--- src/rtl/morse_code_decoder.sv ---
// Straight-key Morse receiver: debounces the key, times marks and gaps in dit units,
// and emits PS/2 set-2 make codes for each character and word gap.
//
// state | meaning
// IDLE  | key up, nothing pending
// MARK  | key down, timing a mark
// SPACE | key up, timing the gap after a mark
// EMIT  | one cycle that clears the symbol buffer after a character
module morse_code_decoder #(
  parameter int UNIT_CYCLES     = 1200000,
  parameter int DEBOUNCE_CYCLES = 50000
) (
  input  logic       clk,
  input  logic       rst_n,
  input  logic       key_in,
  output logic       key_out,
  output logic [7:0] code_out,
  output logic       code_strb,
  output logic       err_strb
);

  localparam int UW = (UNIT_CYCLES > 1) ? $clog2(UNIT_CYCLES) : 1;
  localparam int DW = (DEBOUNCE_CYCLES > 1) ? $clog2(DEBOUNCE_CYCLES) : 1;
  localparam logic [UW-1:0] UNIT_LAST = UW'(UNIT_CYCLES - 1);
  localparam logic [DW-1:0] DB_LOAD   = DW'(DEBOUNCE_CYCLES - 1);

  typedef enum logic [1:0] {S_IDLE, S_MARK, S_SPACE, S_EMIT} state_t;

  state_t          state, state_nxt;
  logic [1:0]      sync_q;
  logic            sync_d;
  logic [DW-1:0]   db_cnt;
  logic            key_sync, db_fire, rise, fall;
  logic [UW-1:0]   cyc_cnt;
  logic [3:0]      units;
  logic            unit_wrap, is_dah;
  logic [5:0]      pattern;
  logic [2:0]      sym_len;
  logic            ovf, word_pend;
  logic            append, emit_char, emit_word, clr_buf;
  logic [8:0]      tab_hit;
  logic            char_ok;

  assign key_sync = sync_q[1];
  assign db_fire  = (key_sync == sync_d) && (key_sync != key_out) && (db_cnt == '0);
  assign rise     = db_fire & key_sync;
  assign fall     = db_fire & ~key_sync;

  always_ff @(posedge clk or negedge rst_n) begin
    if (!rst_n) begin
      sync_q  <= '0;
      sync_d  <= 1'b0;
      db_cnt  <= '0;
      key_out <= 1'b0;
    end else begin
      sync_q <= {sync_q[0], key_in};
      sync_d <= key_sync;
      if ((key_sync != sync_d) || (key_sync == key_out))
        db_cnt <= DB_LOAD;
      else if (db_cnt != '0)
        db_cnt <= db_cnt - DW'(1);
      if (db_fire)
        key_out <= key_sync;
    end
  end

  assign unit_wrap = (cyc_cnt == UNIT_LAST);

  always_ff @(posedge clk or negedge rst_n) begin
    if (!rst_n) begin
      cyc_cnt <= '0;
      units   <= '0;
    end else if (db_fire) begin
      cyc_cnt <= '0;
      units   <= '0;
    end else if (unit_wrap) begin
      cyc_cnt <= '0;
      if (units != 4'd15)
        units <= units + 4'd1;
    end else begin
      cyc_cnt <= cyc_cnt + UW'(1);
    end
  end

  // a unit completing on the same cycle as the fall still counts toward the mark
  assign is_dah = (units >= 4'd2) || ((units == 4'd1) && unit_wrap);

  function automatic logic [8:0] lookup(input logic [2:0] len, input logic [5:0] pat);
    case ({len, pat})
      {3'd2, 6'b000001}: lookup = {1'b1, 8'h1C};
      {3'd4, 6'b001000}: lookup = {1'b1, 8'h32};
      {3'd4, 6'b001010}: lookup = {1'b1, 8'h21};
      {3'd3, 6'b000100}: lookup = {1'b1, 8'h23};
      {3'd1, 6'b000000}: lookup = {1'b1, 8'h24};
      {3'd4, 6'b000010}: lookup = {1'b1, 8'h2B};
      {3'd3, 6'b000110}: lookup = {1'b1, 8'h34};
      {3'd4, 6'b000000}: lookup = {1'b1, 8'h33};
      {3'd2, 6'b000000}: lookup = {1'b1, 8'h43};
      {3'd4, 6'b000111}: lookup = {1'b1, 8'h3B};
      {3'd3, 6'b000101}: lookup = {1'b1, 8'h42};
      {3'd4, 6'b000100}: lookup = {1'b1, 8'h4B};
      {3'd2, 6'b000011}: lookup = {1'b1, 8'h3A};
      {3'd2, 6'b000010}: lookup = {1'b1, 8'h31};
      {3'd3, 6'b000111}: lookup = {1'b1, 8'h44};
      {3'd4, 6'b000110}: lookup = {1'b1, 8'h4D};
      {3'd4, 6'b001101}: lookup = {1'b1, 8'h15};
      {3'd3, 6'b000010}: lookup = {1'b1, 8'h2D};
      {3'd3, 6'b000000}: lookup = {1'b1, 8'h1B};
      {3'd1, 6'b000001}: lookup = {1'b1, 8'h2C};
      {3'd3, 6'b000001}: lookup = {1'b1, 8'h3C};
      {3'd4, 6'b000001}: lookup = {1'b1, 8'h2A};
      {3'd3, 6'b000011}: lookup = {1'b1, 8'h1D};
      {3'd4, 6'b001001}: lookup = {1'b1, 8'h22};
      {3'd4, 6'b001011}: lookup = {1'b1, 8'h35};
      {3'd4, 6'b001100}: lookup = {1'b1, 8'h1A};
      {3'd5, 6'b011111}: lookup = {1'b1, 8'h45};
      {3'd5, 6'b001111}: lookup = {1'b1, 8'h16};
      {3'd5, 6'b000111}: lookup = {1'b1, 8'h1E};
      {3'd5, 6'b000011}: lookup = {1'b1, 8'h26};
      {3'd5, 6'b000001}: lookup = {1'b1, 8'h25};
      {3'd5, 6'b000000}: lookup = {1'b1, 8'h2E};
      {3'd5, 6'b010000}: lookup = {1'b1, 8'h36};
      {3'd5, 6'b011000}: lookup = {1'b1, 8'h3D};
      {3'd5, 6'b011100}: lookup = {1'b1, 8'h3E};
      {3'd5, 6'b011110}: lookup = {1'b1, 8'h46};
      default:           lookup = 9'h000;
    endcase
  endfunction

  assign tab_hit = lookup(sym_len, pattern);
  assign char_ok = tab_hit[8] && !ovf;

  always_ff @(posedge clk or negedge rst_n) begin
    if (!rst_n) state <= S_IDLE;
    else        state <= state_nxt;
  end

  always_comb begin
    state_nxt = state;
    append    = 1'b0;
    emit_char = 1'b0;
    emit_word = 1'b0;
    clr_buf   = 1'b0;
    case (state)
      S_IDLE: if (rise) state_nxt = S_MARK;
      S_MARK: if (fall) begin
        append    = 1'b1;
        state_nxt = S_SPACE;
      end
      S_SPACE: begin
        if ((units == 4'd3) && (sym_len != 3'd0)) begin
          emit_char = 1'b1;
          state_nxt = S_EMIT;
        end else begin
          if ((units == 4'd7) && word_pend) begin
            emit_word = 1'b1;
            state_nxt = S_IDLE;
          end
          if (rise) state_nxt = S_MARK;
        end
      end
      S_EMIT: begin
        clr_buf   = 1'b1;
        state_nxt = (key_out || rise) ? S_MARK : S_SPACE;
      end
      default: state_nxt = S_IDLE;
    endcase
  end

  always_ff @(posedge clk or negedge rst_n) begin
    if (!rst_n) begin
      pattern   <= '0;
      sym_len   <= '0;
      ovf       <= 1'b0;
      word_pend <= 1'b0;
      code_out  <= 8'h00;
      code_strb <= 1'b0;
      err_strb  <= 1'b0;
    end else begin
      code_strb <= 1'b0;
      err_strb  <= 1'b0;
      if (clr_buf) begin
        pattern <= '0;
        sym_len <= '0;
        ovf     <= 1'b0;
      end else if (append) begin
        if (sym_len == 3'd6) begin
          ovf <= 1'b1;
        end else begin
          pattern <= {pattern[4:0], is_dah};
          sym_len <= sym_len + 3'd1;
        end
      end
      if (emit_char) begin
        word_pend <= char_ok;
        if (char_ok) begin
          code_out  <= tab_hit[7:0];
          code_strb <= 1'b1;
        end else begin
          err_strb  <= 1'b1;
        end
      end else if (emit_word) begin
        word_pend <= 1'b0;
        code_out  <= 8'h29;
        code_strb <= 1'b1;
      end
    end
  end

endmodule

--- config.mk ---
export PLATFORM = ihp-sg13g2
export DESIGN_NAME = morse_code_decoder
export DESIGN_NICKNAME = d
export VERILOG_FILES = /design/src/rtl/morse_code_decoder.sv
export SDC_FILE = /design/constraint.sdc
export NUM_CORES = 1
export LEC_CHECK = 0
export ABC_AREA = 1
export BUFFER_PORTS_ARGS = -buffer_cell sg13g2_buf_1
export CAP_MARGIN = 10
export CORE_AREA = 20 20 128 211
export DETAILED_ROUTE_END_ITERATION = 8
export DIE_AREA = 0 0 148 231
export HOLD_SLACK_MARGIN = 0.08
export PLACE_DENSITY = 0.5
export SLEW_MARGIN = 20
export SYNTH_ARGS = -nofsm -noshare
export SYNTH_HDL_FRONTEND = slang
export SYNTH_SLANG_ARGS = --single-unit
--- constraint.sdc ---
create_clock -name clk -period 2 [get_ports clk]
set_input_delay 0.3 -clock clk [delete_from_list [all_inputs] [get_ports clk]]
set_output_delay 0.3 -clock clk [all_outputs]
set_load 0.01 [all_outputs]
--- ihp-sg13g2_excerpts/config.mk ---
# Some lines of ihp-sg13g2/config.mk
# The design's config.mk overrides what is set with ?=.
export DONT_USE_CELLS += \
sg13g2_lgcp_1 \
sg13g2_sighold \
sg13g2_slgcp_1 \
sg13g2_dfrbp_2
export MIN_ROUTING_LAYER    ?= Metal2
export MAX_ROUTING_LAYER    ?= Metal5
--- ihp-sg13g2_excerpts/tech.lef ---
# Some lines of ihp-sg13g2/lef/sg13g2_tech.lef
LAYER Metal2
  TYPE ROUTING ;
  DIRECTION VERTICAL ;
  PITCH 0.48 ;
  WIDTH 0.20 ;
END Metal2
LAYER Metal3
  TYPE ROUTING ;
  DIRECTION HORIZONTAL ;
  PITCH 0.42 ;
  WIDTH 0.20 ;
END Metal3
LAYER Metal4
  TYPE ROUTING ;
  DIRECTION VERTICAL ;
  PITCH 0.48 ;
  WIDTH 0.20 ;
END Metal4
LAYER Metal5
  TYPE ROUTING ;
  DIRECTION HORIZONTAL ;
  PITCH 0.42 ;
  WIDTH 0.20 ;
END Metal5
# Some lines of ihp-sg13g2/lef/sg13g2_stdcell.lef
SITE CoreSite
  CLASS CORE ;
  SIZE 0.48 BY 3.78 ;
END CoreSite
--- ihp-sg13g2_excerpts/setRC.tcl ---
# Some lines of ihp-sg13g2/setRC.tcl
# kohm/um and pF/um, for estimates until the routed wires are extracted.
set_layer_rc -layer Metal2 -resistance 2.53519E-03 -capacitance 1.69121E-04
set_layer_rc -layer Metal3 -resistance 1.54329E-03 -capacitance 1.82832E-04
set_layer_rc -layer Metal4 -resistance 6.31424E-04 -capacitance 1.66454E-04
set_layer_rc -layer Metal5 -resistance 6.84051E-04 -capacitance 8.57431E-05
set_wire_rc -signal -resistance 2.07259E-03 -capacitance 1.73072E-04
set_wire_rc -clock -resistance 2.48603E-03 -capacitance 1.44812E-04
--- ihp-sg13g2_excerpts/cells.lib ---
/* An excerpt, not the whole library; the values are those that the flow read. It holds, for a
   selection of cell families, the type with the most instances after synthesis of run 1. Some cells
   of the worst setup path after layout of run 1 are included. Some of that path's arcs have their
   delay table, in full. Further tables are examples, with their first few index points only. Other
   cells, attributes and tables are omitted. */
/* ihp-sg13g2/lib/sg13g2_stdcell_typ_1p20V_25C.lib */
library (sg13g2_stdcell_typ_1p20V_25C) {
  delay_model : table_lookup;
  capacitive_load_unit (1,pf);
  leakage_power_unit : "1pW";
  time_unit : "1ns";
  voltage_unit : "1V";
  input_threshold_pct_fall : 50;
  input_threshold_pct_rise : 50;
  nom_temperature : 25;
  nom_voltage : 1.2;
  output_threshold_pct_fall : 50;
  output_threshold_pct_rise : 50;
  slew_lower_threshold_pct_fall : 20;
  slew_lower_threshold_pct_rise : 20;
  slew_upper_threshold_pct_fall : 80;
  slew_upper_threshold_pct_rise : 80;
  operating_conditions (sg13g2_stdcell_typ_1p20V_25C) {
    process : 1;
    temperature : 25;
    voltage : 1.2;
  }
  lu_table_template (TIMING_DELAY_7x7ds1) {
    variable_1 : input_net_transition;
    variable_2 : total_output_net_capacitance;
  }
  power_lut_template (passive_POWER_7x1ds1) {
    variable_1 : input_transition_time;
  }
  cell (sg13g2_buf_4) {
    area : 14.5152;
    pin (X) {
      direction : "output";
      function : "A";
      timing () {
        related_pin : "A";
        timing_sense : positive_unate;
        timing_type : combinational;
        cell_rise (TIMING_DELAY_7x7ds1) {
          index_1 ("0.0186, 0.0966, 0.174, 0.3294, 0.6408, 1.263, 2.5074");
          index_2 ("0.001, 0.0936, 0.156, 0.2592, 0.432, 0.72, 1.2");
          values ( \
            "0.0708627, 0.146472, 0.190494, 0.262318, 0.382614, 0.582578, 0.915767", \
            "0.112562, 0.189354, 0.233147, 0.305124, 0.425221, 0.625319, 0.958699", \
            "0.142069, 0.221334, 0.264958, 0.336668, 0.456993, 0.657009, 0.989728", \
            "0.186016, 0.270647, 0.313167, 0.384914, 0.504516, 0.704125, 1.03711", \
            "0.250398, 0.343617, 0.387176, 0.458528, 0.576566, 0.774763, 1.10751", \
            "0.343592, 0.452729, 0.497676, 0.567669, 0.685707, 0.882699, 1.21466", \
            "0.476174, 0.609273, 0.659483, 0.731131, 0.84833, 1.04444, 1.3752" \
          );
        }
      }
    }
    pin (A) {
      direction : "input";
      capacitance : 0.00370215;
    }
  }
  cell (sg13g2_dfrbpq_1) {
    area : 48.9888;
    cell_leakage_power : 510.516;
    pin (Q) {
      direction : "output";
      function : "IQ";
      timing () {
        related_pin : "CLK";
        timing_sense : non_unate;
        timing_type : rising_edge;
        cell_fall (TIMING_DELAY_7x7ds1) {
          index_1 ("0.0186, 0.0966, 0.174, 0.3294, 0.6408, 1.263, 2.5074");
          index_2 ("0.001, 0.0234, 0.039, 0.0648, 0.108, 0.18, 0.3");
          values ( \
            "0.154285, 0.209118, 0.243731, 0.300859, 0.396453, 0.555453, 0.820278", \
            "0.191894, 0.246853, 0.281603, 0.338701, 0.434144, 0.593605, 0.857955", \
            "0.217177, 0.272107, 0.306819, 0.363899, 0.459339, 0.618299, 0.883161", \
            "0.253708, 0.308658, 0.343414, 0.400468, 0.495945, 0.654813, 0.919667", \
            "0.304544, 0.359502, 0.394272, 0.451322, 0.546755, 0.705678, 0.97054", \
            "0.373717, 0.428682, 0.463415, 0.520528, 0.615938, 0.774976, 1.03977", \
            "0.460282, 0.51517, 0.549932, 0.607023, 0.702482, 0.861511, 1.12629" \
          );
        }
      }
    }
    pin (CLK) {
      direction : "input";
      capacitance : 0.00276968;
      internal_power () {
        rise_power (passive_POWER_7x1ds1) {
          index_1 ("0.0186, 0.0966, 0.174");
          values ( \
            "0.0110468, 0.0106605, 0.0106869" \
          );
        }
      }
    }
    pin (D) {
      direction : "input";
      capacitance : 0.00141962;
    }
    pin (RESET_B) {
      direction : "input";
      capacitance : 0.00508666;
    }
    ff (IQ,IQN) {
      clear : "RESET_B'";
      clocked_on : "CLK";
      next_state : "D";
    }
  }
  cell (sg13g2_inv_1) {
    area : 5.4432;
    cell_leakage_power : 63.0032;
    pin (Y) {
      direction : "output";
      function : "!(A)";
    }
    pin (A) {
      direction : "input";
      capacitance : 0.00286745;
    }
  }
  cell (sg13g2_nand2_1) {
    area : 7.2576;
    cell_leakage_power : 81.2456;
    pin (Y) {
      direction : "output";
      function : "!(A*B)";
    }
    pin (A) {
      direction : "input";
      capacitance : 0.00288593;
    }
    pin (B) {
      direction : "input";
      capacitance : 0.00297812;
    }
  }
  cell (sg13g2_nor2_1) {
    area : 7.2576;
    cell_leakage_power : 82.9235;
    pin (Y) {
      direction : "output";
      function : "!(A+B)";
    }
    pin (A) {
      direction : "input";
      capacitance : 0.00304068;
    }
    pin (B) {
      direction : "input";
      capacitance : 0.00291906;
    }
  }
  cell (sg13g2_nor4_1) {
    area : 10.8864;
    pin (Y) {
      direction : "output";
      function : "!(A+B+C+D)";
      timing () {
        related_pin : "C";
        timing_sense : negative_unate;
        timing_type : combinational;
        cell_rise (TIMING_DELAY_7x7ds1) {
          index_1 ("0.0186, 0.0966, 0.174, 0.3294, 0.6408, 1.263, 2.5074");
          index_2 ("0.001, 0.0234, 0.039, 0.0648, 0.108, 0.18, 0.3");
          values ( \
            "0.0976314, 0.364548, 0.54786, 0.850522, 1.35733, 2.20188, 3.60953", \
            "0.121566, 0.390387, 0.574334, 0.877756, 1.38513, 2.22972, 3.63807", \
            "0.138547, 0.414868, 0.598958, 0.902999, 1.41077, 2.25563, 3.66303", \
            "0.163263, 0.464243, 0.65016, 0.954189, 1.46602, 2.3075, 3.71508", \
            "0.196513, 0.553397, 0.750414, 1.06015, 1.56927, 2.41505, 3.82401", \
            "0.248166, 0.692321, 0.918785, 1.25439, 1.78005, 2.62844, 4.03674", \
            "0.331906, 0.897811, 1.17703, 1.5711, 2.1554, 3.04668, 4.46944" \
          );
        }
      }
    }
    pin (A) {
      direction : "input";
      capacitance : 0.00298675;
    }
    pin (B) {
      direction : "input";
      capacitance : 0.003003;
    }
    pin (C) {
      direction : "input";
      capacitance : 0.00297233;
    }
    pin (D) {
      direction : "input";
      capacitance : 0.00283259;
    }
  }
}
The excerpt's cells in the synthesized netlist of run 1
{ "synth_cells_by_type": {"columns": ["cell", "n", "area_um2"], "rows": [
  ["inv_1", 85, 462.7],
  ["nand2_1", 71, 515.3],
  ["nor2_1", 70, 508.0],
  ["dfrbpq_1", 67, 3282.2],
  ["nor4_1", 15, 163.3],
  ["types not in the excerpt (22)", 181, 1812.6],
  ["total", 489, 6744.1]
]} }

Cell delays on the worst setup path of the routed design of run 1
Extracted parasitics: loads include the wires, and delays are computed at the effective capacitance, not at the whole load.
{ "layout_launch": {"path_kind": "register -> register", "launch_clk_at_ns": 0.2924} }
{ "layout_path_arcs": {"columns": ["cell", "pins", "edges", "input_wire_delay_ns", "input_transition_ns", "fanout", "load_pF", "cell_delay_ns", "out_arrival_ns"], "rows": [
  ["dfrbpq_1", "CLK to Q", "rise to fall", 0.0000, 0.0269, 4, 0.0142, 0.1904, 0.4828],
  ["inv_1", "A to Y", "fall to rise", 0.0001, 0.0516, 3, 0.0166, 0.0801, 0.5630],
  ["nor2_1", "B to Y", "rise to fall", 0.0001, 0.0785, 3, 0.0144, 0.0804, 0.6434],
  ["inv_1", "A to Y", "fall to rise", 0.0001, 0.0651, 3, 0.0222, 0.1059, 0.7494],
  ["nor2_1", "B to Y", "rise to fall", 0.0004, 0.1040, 4, 0.0172, 0.1009, 0.8507],
  ["o21ai_1", "A1 to Y", "fall to rise", 0.0002, 0.0770, 3, 0.0174, 0.2047, 1.0556],
  ["nand2_1", "A to Y", "rise to fall", 0.0005, 0.2027, 2, 0.0078, 0.1125, 1.1686],
  ["nor4_1", "C to Y", "fall to rise", 0.0000, 0.0841, 1, 0.0068, 0.1878, 1.3564],
  ["nand3b_1", "B to Y", "rise to fall", 0.0001, 0.1739, 1, 0.0054, 0.1295, 1.4860],
  ["o21ai_1", "A2 to Y", "fall to rise", 0.0001, 0.0860, 2, 0.0074, 0.1306, 1.6166],
  ["nand2_1", "A to Y", "rise to fall", 0.0001, 0.1122, 2, 0.0106, 0.1059, 1.7225],
  ["nand2_2", "A to Y", "fall to rise", 0.0000, 0.0840, 4, 0.0225, 0.0762, 1.7988],
  ["buf_4", "A to X", "rise to rise", 0.0006, 0.0680, 8, 0.0344, 0.1246, 1.9240],
  ["nand2_1", "A to Y", "rise to fall", 0.0002, 0.0506, 1, 0.0036, 0.0513, 1.9754],
  ["o21ai_1", "B1 to Y", "fall to rise", 0.0000, 0.0378, 1, 0.0042, 0.0440, 2.0194]
]} }
{ "layout_capture": {"arrival_time_ns": 2.0194, "required_ns": 2.1591, "slack_ns": 0.1396} }

==> metrics.cfg, run 1 <==
[clocking]
numCtsBuffers = 17
htree_levels = 4
insertion_delay_ps = 290
cts_tree = built
cts_sinks = 67
clk_path_buf_depth = 2
path_clk_slew_ps = 30
root_buffer = buf_8

[sta]
post-route-period-util_pct = 93.0
finalHoldViolCount = 0
fin_ws_ps = 140
fin_tns_setup_ps = 0
setup_viol = 0
skew_ps = 4.69
drv_fanout = 1
max_freq_mhz = 538
slew_headroom_pct = 86.6
drv_slew = 0
fin_crit_ps = 1860
worstMarginPinSlew_ps = 335

[setup_path]
critical-path-slowest-cell = o21ai_1
arrival_ps = 2020
timing.rr.start = pattern[1]
max_stage_delay_ps = 200
rr_endpoint = code_out[6]
start_kind = flop
reg2reg_depth = 14
path_cells = inv_1, nor2_1, inv_1, nor2_1, o21ai_1, nand2_1, nor4_1, nand3b_1, o21ai_1, nand2_1, nand2_2, buf_4, nand2_1, o21ai_1
endpoint_kind = flop
critical_path_required_ps = 2160
reg2reg_slack_ps = 140
crit_fanout = 8
cp-endpoint = code_out[6]
critPathLaunch = pattern[1]
path_class = reg2reg

[synth]
synth-seq-area-share_pct = 48.7
ys_types = 27
yosys_warnings = 1
synth_area_per_cell_sq_um = 13.8
syn_inst = 489
syn_area_sq_um = 6740
ys_seq_elements = 67
syn_nets = 492

[run]
cap_violations = 0

[cells_and_area]
diodes = 0
multi_input_area_sq_um = 2960
postLayoutCellArea_sq_um = 7920
num-fill-cells = 1281
seq_area_sq_um = 3280
drive_above_1_share_pct = 7.31
layout_common_cells = inv_1, nand2_1, nor2_1, dfrbpq_1, buf_1
syn_to_final_growth_pct = 17.5
mostFrequentLayoutCell = inv_1
nNetsFinal = 553

[route]
drtIter0Drc = 224
drt_wl_total_um = 13600
first_pass_iters = 4
antenna_left = 0
vias = 3485
drt-wirelength-per-cell_um = 24.2
drc = 0
post_drt_via_cell_ratio = 6.21

[floorplan]
core_region_area_sq_um = 19900
rows = 49
io_pins = 14
fp.dieArea_sq_um = 34200
die_x_um = 148
die_h_um = 231
tap-cell-count = 0
start_util_pct = 33.9

[place]
io_buffers = 12
pre_cts_ws_ps = 73.6
placed_area_sq_um = 7030
gp_congestion = 0.526
hpwl_um = 10700

[power]
pwr_density_cell_nw_per_um2 = 445
peakVddDrop_v = 0.00505
p_leak_nw = 784

[hold_path]
worstHoldPathType = reg2reg

[grt]
grt-ovfl-total = 0
grt_first_pass_wirelength_um = 21600
grt_pass1_vias = 3369
grt_start_max_net_pins = 17
grt_use_total_pct = 5.71
grt_antenna_before_repair = 0

[run_status]
violations = max-fanout violations
status = complete, but fails checks

-- layout make-up --
class	instances	share of cell area (%)
timing repair buffer	49	4.76
sequential	67	41.4
multi-input combinational	328	37.3
clock inverter	13	0.893
clock buffer	17	9.46
inverter	86	6.02
tie	1	0.0916
-- state kept, by name, summed over array words and instances (netlist names) --
signal,count
cyc_cnt,21
db_cnt,16
code_out,7
pattern,6
units,4
sym_len,3
state,2
sync_q,2
code_strb,1
err_strb,1
key_out,1
ovf,1
sync_d,1
word_pend,1
-- worst max-delay path: cells and delay by family, from the launching register on --
family,cells,cell delay (ps)
AO/OA/AOI/OAI,3,370
flip-flops,1,190
AND/OR/NAND/NOR,8,850
buffers and inverters,3,310
-- repair_timing --
action / 4_1_cts / 5_1_grt
hold buffers: 1 / 0
endpoints found under the setup margin: 0 / 7
gates resized for setup: 0 / 8
endpoints found under the hold margin: 1 / 0
setup buffers: 0 / 2
-- worst min-delay path by stage --
stage / to / slack [ps] / cells after the start / startpoint
6_report: sync_q[1] / 190 / 0 / sync_q[0]
5_1_grt: sync_q[1] / 200 / 0 / sync_q[0]
4_1_cts: sync_q[1] / 190 / 0 / sync_q[0]
3_5_place_dp: sync_q[1] / 180 / 0 / sync_q[0]
3_3_place_gp: sync_q[1] / 180 / 0 / sync_q[0]
2_1_floorplan: sync_q[1] / 180 / 0 / sync_q[0]
-- cells by family after synthesis --
| group | synth area share (%) |
|---|---|
| xor+xnor | 1.51 |
| compound gates | 8.99 |
| flops | 48.7 |
| simple gates | 32.9 |
| other cells | 0.108 |
| buf+inv | 7.83 |
-- synthesized netlist by cell type --
| cell type | instances | area (sq um) |
|---|---|---|
| inv_1 | 85 | 463 |
| nand2_1 | 71 | 515 |
| nor2_1 | 70 | 508 |
| dfrbpq_1 | 67 | 3280 |
| o21ai_1 | 36 | 327 |
| nor3_1 | 30 | 272 |
| nand3_1 | 26 | 236 |
| a21oi_1 | 25 | 227 |
| nor4_1 | 15 | 163 |
| nand4_1 | 10 | 109 |
| nor3_2 | 8 | 131 |
| and3_1 | 6 | 76.2 |
| and2_1 | 5 | 45.4 |
| buf_1 | 5 | 36.3 |
| nand3b_1 | 4 | 50.8 |
| xor2_1 | 4 | 58.1 |
| a21o_1 | 3 | 38.1 |
| nand2_2 | 3 | 32.7 |
| nand2b_1 | 3 | 27.2 |
| nor2b_1 | 3 | 27.2 |
| xnor2_1 | 3 | 43.5 |
| buf_2 | 2 | 18.1 |
| a221oi_1 | 1 | 14.5 |
| and4_1 | 1 | 14.5 |
| inv_4 | 1 | 10.9 |
| nor2_2 | 1 | 10.9 |
| tielo | 1 | 7.26 |
-- metal layers --
layer   wire length (um)  global-route usage [%]
Metal2              7800                    16.5
Metal3              4710                    6.93
Metal4              1070                   0.570
Metal5                 0                       0
-- power by group --
| group | switching, mW | internal, mW |
|---|---|---|
| combinational | 0.0252 | 0.00804 |
| sequential | 0.00229 | 1.78 |
| clock | 0.489 | 1.21 |
-- stage by stage --
step           cells  utilization (%)  hold slack (ps)  power (mW)
2_1_floorplan    489                -              184        1.81
3_3_place_gp     528             35.3              184        1.83
3_5_place_dp     528             35.3              184        1.83
4_1_cts          559             39.5              192        3.55
5_1_grt          561             39.8              195        3.62
6_report         561             39.8              192        3.52
Power figures use the tool's default switching activity.
==> inputs of run 2 (changes only) <==
--- a/config.mk
+++ b/config.mk
@@ -8,11 +8,11 @@
 export ABC_AREA = 1
 export BUFFER_PORTS_ARGS = -buffer_cell sg13g2_buf_1
 export CAP_MARGIN = 10
-export CORE_AREA = 20 20 128 211
+export CORE_AREA = 30 30 138 221
 export DETAILED_ROUTE_END_ITERATION = 8
-export DIE_AREA = 0 0 148 231
+export DIE_AREA = 0 0 168 251
 export HOLD_SLACK_MARGIN = 0.08
-export PLACE_DENSITY = 0.5
+export PLACE_DENSITY = 0.52
 export SLEW_MARGIN = 20
 export SYNTH_ARGS = -nofsm -noshare
 export SYNTH_HDL_FRONTEND = slang
==> constraint.sdc (replaced) <==
create_clock -name clk -period 1.5 [get_ports clk]
set_input_delay 0.225 -clock clk [delete_from_list [all_inputs] [get_ports clk]]
set_output_delay 0.225 -clock clk [all_outputs]
set_load 0.01 [all_outputs]
==> run 2 against run 1 <==
  * Cell area rose by 26%
  * Sequential power rose by 33%
  * Via count rose by 19%
  * Largest cell class unchanged
  * Die area rose by 23%
  * Sequential cell count did not move
  * Global-route usage fell by 0.41 points
  * Total power rose by 35%
  * The run ends with max-fanout violations, negative setup slack unresolved
==> metrics.cfg, run 2 (same netlist as run 1, synthesis figures left out) <==
[hold_path]
min_delay_path_depth = 0
hold_end = sync_q[1]
min_from = sync_q[0]
worstHoldPathType = reg2reg

[grt]
grt_use_total_pct = 5.30
grt_antenna_before_repair = 0
grt_start_max_net_pins = 17
grt_first_pass_wirelength_um = 25400
grt-ovfl-total = 0
grt_pass1_vias = 4017

[setup_path]
rr_endpoint = state[0]
path_cells = nor2_2, nand4_1, nor3_2, nand3_1, nor3_2, nand3_1, nor3_2, nand3_1, buf_2, nand2_2, nand2_2, nand2_2, inv_2, o21ai_1
reg2reg_slack_ps = -160
path_class = reg2reg
critical_path_required_ps = 1670
timing.rr.start = db_cnt[1]
arrival_ps = 1830
start_kind = flop
endpoint_kind = flop
crit_fanout = 3
max_stage_delay_ps = 190
reg2reg_depth = 14
critical-path-slowest-cell = dfrbpq_2

[sta]
finalHoldViolCount = 0
max_freq_mhz = 601
worstMarginPinSlew_ps = 243
drv_fanout = 1
post-route-period-util_pct = 111
slew_headroom_pct = 90.3
rsz0062_at_grt = true
skew_ps = 4.24
drv_slew = 0
holdWs_ps = 194
fin_ws_ps = -163
fin_crit_ps = 1660
setup_viol = 59

[route]
wl_metal3_um = 5130
vias = 4164
metal4_length_um = 1160
drc = 0
drtIter0Drc = 216
drt_wl_total_um = 16100
first_pass_iters = 4
wl_metal2_um = 9820
drt-wirelength-per-cell_um = 21.9
post_drt_via_cell_ratio = 5.67
antenna_left = 0

[run_status]
status = complete, but fails checks
violations = max-fanout violations, negative setup slack

[floorplan]
tap-cell-count = 0
core_region_area_sq_um = 20300
die_x_um = 168
start_util_pct = 33.2
io_pins = 14
die_h_um = 251
rows = 50
fp.dieArea_sq_um = 42200

[cells_and_area]
nNetsFinal = 725
drive_above_1_share_pct = 23.8
layout_common_cells = buf_1, inv_1, dfrbpq_1, nand2_1, nor2_1
utilization_pct = 49.2
top_regs = cyc_cnt x21, db_cnt x16, code_out x7
final_cells = 735
largest-register = cyc_cnt
syn_to_final_growth_pct = 48.1
mostFrequentLayoutCell = buf_1
largest_reg_flops = 21
diodes = 0
num-fill-cells = 1236

[power]
peakVddDrop_v = 0.00546
p_leak_nw = 708
total_power_mw = 4.76
pwr_density_cell_nw_per_um2 = 477

[clocking]
cts_sinks = 67
insertion_delay_ps = 290
htree_levels = 4
root_buffer = buf_8
clk_path_buf_depth = 2
numCtsBuffers = 17
cts_tree = built
path_clk_slew_ps = 30

[place]
io_buffers = 12
placed_cells = 653
gp_congestion = 0.493
pre_cts_ws_ps = -205
hpwl_um = 12000

[run]
cap_violations = 0

## run 2: stage by stage
stage               area (sq um)  setup TNS [ps]
floorplan                   6780           -6260
global placement            8070           -6130
detailed placement          8070           -6920
CTS                         9690           -4860
global route                9990          -13490
finish                      9990           -4740
## run 2: report_power, final
part           switching [mW]  internal [mW]
registers             0.00291           2.38
logic                  0.0383         0.0166
clock network           0.686           1.63
total                   0.728           4.03
## run 2: worst max path at each step
stage                     startpoint          end  slack, ps  cells after the start
final                      db_cnt[1]     state[0]       -160                     14
after global routing       db_cnt[1]     state[0]       -330                     14
after CTS                  db_cnt[1]     state[0]       -170                     14
after detailed placement   db_cnt[1]   pattern[4]       -200                     13
after global placement     db_cnt[1]  cyc_cnt[18]       -200                     11
after floorplan            db_cnt[1]   pattern[3]       -280                     14
## run 2: timing repair
action,CTS,global route
resized for setup,88,53
endpoints found under the hold margin,1,0
hold buffers,1,0
pin swaps,26,30
setup endpoints to repair,60,64
setup buffers,43,20
## run 2: area by class of cell
cell class	instances	area, sq um	share of cell area [%]
multi-input cells	328	3290	33.0
repair buffers	221	2030	20.3
tie cells	1	7.26	0.0727
clock buffers	19	764	7.65
inverters	86	523	5.23
flip-flops and latches	67	3300	33.1
clock inverters	13	70.8	0.708
## run 2: critical path, delay by kind of cell, from the launching register on
kind / cells / cell delay [ps]
simple gates: 11 / 1100
flops: 1 / 190
buf+inv: 2 / 170
compound gates: 1 / 80
## run 2: routing by layer
layer / share of wire [%] / vias to the layer above / track usage [%]
Metal5: 0 / - / 0
Metal4: 7.2 / 0 / 0.785
Metal3: 32 / 142 / 6.07
Metal2: 61 / 1882 / 15.7
Metal1: - / 2140 / -
==> inputs of run 3 (changes only) <==
--- a/config.mk
+++ b/config.mk
@@ -8,11 +8,13 @@
 export ABC_AREA = 1
 export BUFFER_PORTS_ARGS = -buffer_cell sg13g2_buf_1
 export CAP_MARGIN = 10
-export CORE_AREA = 30 30 138 221
+export CORE_AREA = 22 22 130 213
 export DETAILED_ROUTE_END_ITERATION = 8
-export DIE_AREA = 0 0 168 251
+export DIE_AREA = 0 0 152 235
 export HOLD_SLACK_MARGIN = 0.08
 export PLACE_DENSITY = 0.52
+export RECOVER_POWER = 50
+export REMOVE_ABC_BUFFERS = 1
 export SLEW_MARGIN = 20
 export SYNTH_ARGS = -nofsm -noshare
 export SYNTH_HDL_FRONTEND = slang
==> run 3 against run 2 <==
  * The flow still finishes with violations (max-fanout violations, negative setup slack)
  * Utilization fell by 0.92 points
  * Sequential share of layout area is 0.59 points higher
  * Critical path depth shrank 1
  * Fmax shrank 1.6%
  * Clock skew increased by 3.8 ps
  * Setup slack worse by 27 ps
  * Sequential power hardly changed
  * Via count shrank 1.8%
  * Clock power shrank 2%
  * Largest power group unchanged
==> metrics.cfg, run 3 (same netlist as run 1, synthesis figures left out) <==
[setup_path]
critPathLaunch = cyc_cnt[0]
critPathTopFamily = simple AND/OR/NAND/NOR gates
reg2reg_depth = 13
timing.rr.start = cyc_cnt[0]
crit_top_cell = nor3_2
rr_endpoint = cyc_cnt[20]
crit_fanout = 4
start_kind = flop
path_class = reg2reg
path_cells = nand2_2, nor3_2, nand4_1, buf_2, nor3_2, nand4_1, nor3_2, nand4_1, buf_2, nor3_2, nand3_1, nand2_1, nor2_1
max_stage_delay_ps = 190
cp_num_buf_inv = 2
critical_path_required_ps = 1680
arrival_ps = 1870
endpoint_kind = flop
critical-path-slowest-cell = dfrbpq_2
reg2reg_slack_ps = -190

[hold_path]
hold_end = sync_q[1]
worstHoldPathType = reg2reg
min_from = sync_q[0]
min_delay_path_depth = 0

[run_status]
violations = max-fanout violations, negative setup slack
status = complete, but fails checks

[cells_and_area]
drive_above_1_share_pct = 22.6
layout_common_cells = buf_1, inv_1, dfrbpq_1, nor2_1, nand2_1
syn_to_final_growth_pct = 45.3
utilization_pct = 48.2
largest_reg_flops = 21
nNetsFinal = 723
largest-register = cyc_cnt
top_regs = cyc_cnt x21, db_cnt x16, code_out x7
mostFrequentLayoutCell = buf_1
diodes = 0

[clocking]
cts_sinks = 67
root_buffer = buf_8
path_clk_slew_ps = 30
numCtsBuffers = 17
cts_tree = built
htree_levels = 4
clk_path_buf_depth = 2
insertion_delay_ps = 300

[route]
first_pass_iters = 4
drt_wl_total_um = 15700
vias = 4088
antenna_left = 0
drtIter0Drc = 263
post_drt_via_cell_ratio = 5.59
drc = 0
drt-wirelength-per-cell_um = 21.5

[floorplan]
fp.dieArea_sq_um = 35700
die_x_um = 152
die_h_um = 235
rows = 50
io_pins = 14
start_util_pct = 33.2
core_region_area_sq_um = 20300
tap-cell-count = 0

[place]
gp_congestion = 0.509
io_buffers = 12
pre_cts_ws_ps = -203
hpwl_um = 11900

[power]
p_leak_nw = 719
pwr_density_cell_nw_per_um2 = 481
peakVddDrop_v = 0.00719

[grt]
grt_antenna_before_repair = 0
grt_start_max_net_pins = 17
grt_use_total_pct = 6.19
grt_first_pass_wirelength_um = 24800
grt-ovfl-total = 0
grt_pass1_vias = 3941

[sta]
drv_slew = 0
setup_viol = 40
fin_tns_setup_ps = -3240
fin_ws_ps = -190
fin_crit_ps = 1690
post-route-period-util_pct = 113
drv_fanout = 1
slew_headroom_pct = 90.0
worstMarginPinSlew_ps = 250
rsz0062_at_grt = true
max_freq_mhz = 592
skew_ps = 8.03
finalHoldViolCount = 0

[run]
cap_violations = 0

-- run 3: worst reg2reg max path, delay by kind of cell (launching register included) --
family	cells	stage delay (ps)
buffers and inverters	2	260
flip-flops	1	190
AND/OR/NAND/NOR	11	1140
-- run 3: per-layer routing --
| layer | vias up | routed length (um) | share of wire (%) | global-route usage [%] |
|---|---|---|---|---|
| Metal1 | 2130 | - | - | - |
| Metal2 | 1814 | 9710 | 62 | 18.8 |
| Metal3 | 144 | 4920 | 31 | 6.98 |
| Metal4 | 0 | 1100 | 7.0 | 0.637 |
| Metal5 | - | 0 | 0 | 0 |
-- run 3: through the flow --
stage	area (sq um)	hold WS, ps	instances	power, mW
after floorplan	6690	184	482	2.41
after global placement	8060	189	657	2.45
after detailed placement	8060	185	657	2.45
after CTS	9550	193	726	4.75
after global routing	9800	201	731	4.84
final	9800	192	731	4.71
-- run 3: timing repair --
item,4_1_cts,5_1_grt
hold buffers,1,0
endpoints found under the hold margin,1,0
cloned,0,0
gates resized for setup,81,52
setup endpoints to repair,59,64
pin swaps,18,22
setup buffers,39,13
-- run 3: how the worst max path moves through the flow --
stage / endpoint / slack [ps] / cells after the start
4_1_cts: pattern[3] / -160 / 13
2_1_floorplan: sym_len[0] / -680 / 14
3_5_place_dp: db_cnt[7] / -200 / 12
5_1_grt: pattern[3] / -380 / 13
6_report: cyc_cnt[20] / -190 / 13
3_3_place_gp: db_cnt[9] / -210 / 13
-- run 3: area by class of cell --
class	count	area (sq um)
flip-flops and latches	67	3300
fillers	1208	10500
clock buffers	17	749
tie cells	1	7.26
inverters	86	508
clock inverters	13	70.8
repair buffers	219	1860
multi-input cells	328	3310
-- run 3: report_power, final --
| group | internal (mW) | switching [mW] |
|---|---|---|
| clock network | 1.62 | 0.663 |
| logic | 0.0127 | 0.0343 |
| registers | 2.38 | 0.00237 |
| total | 4.01 | 0.700 |
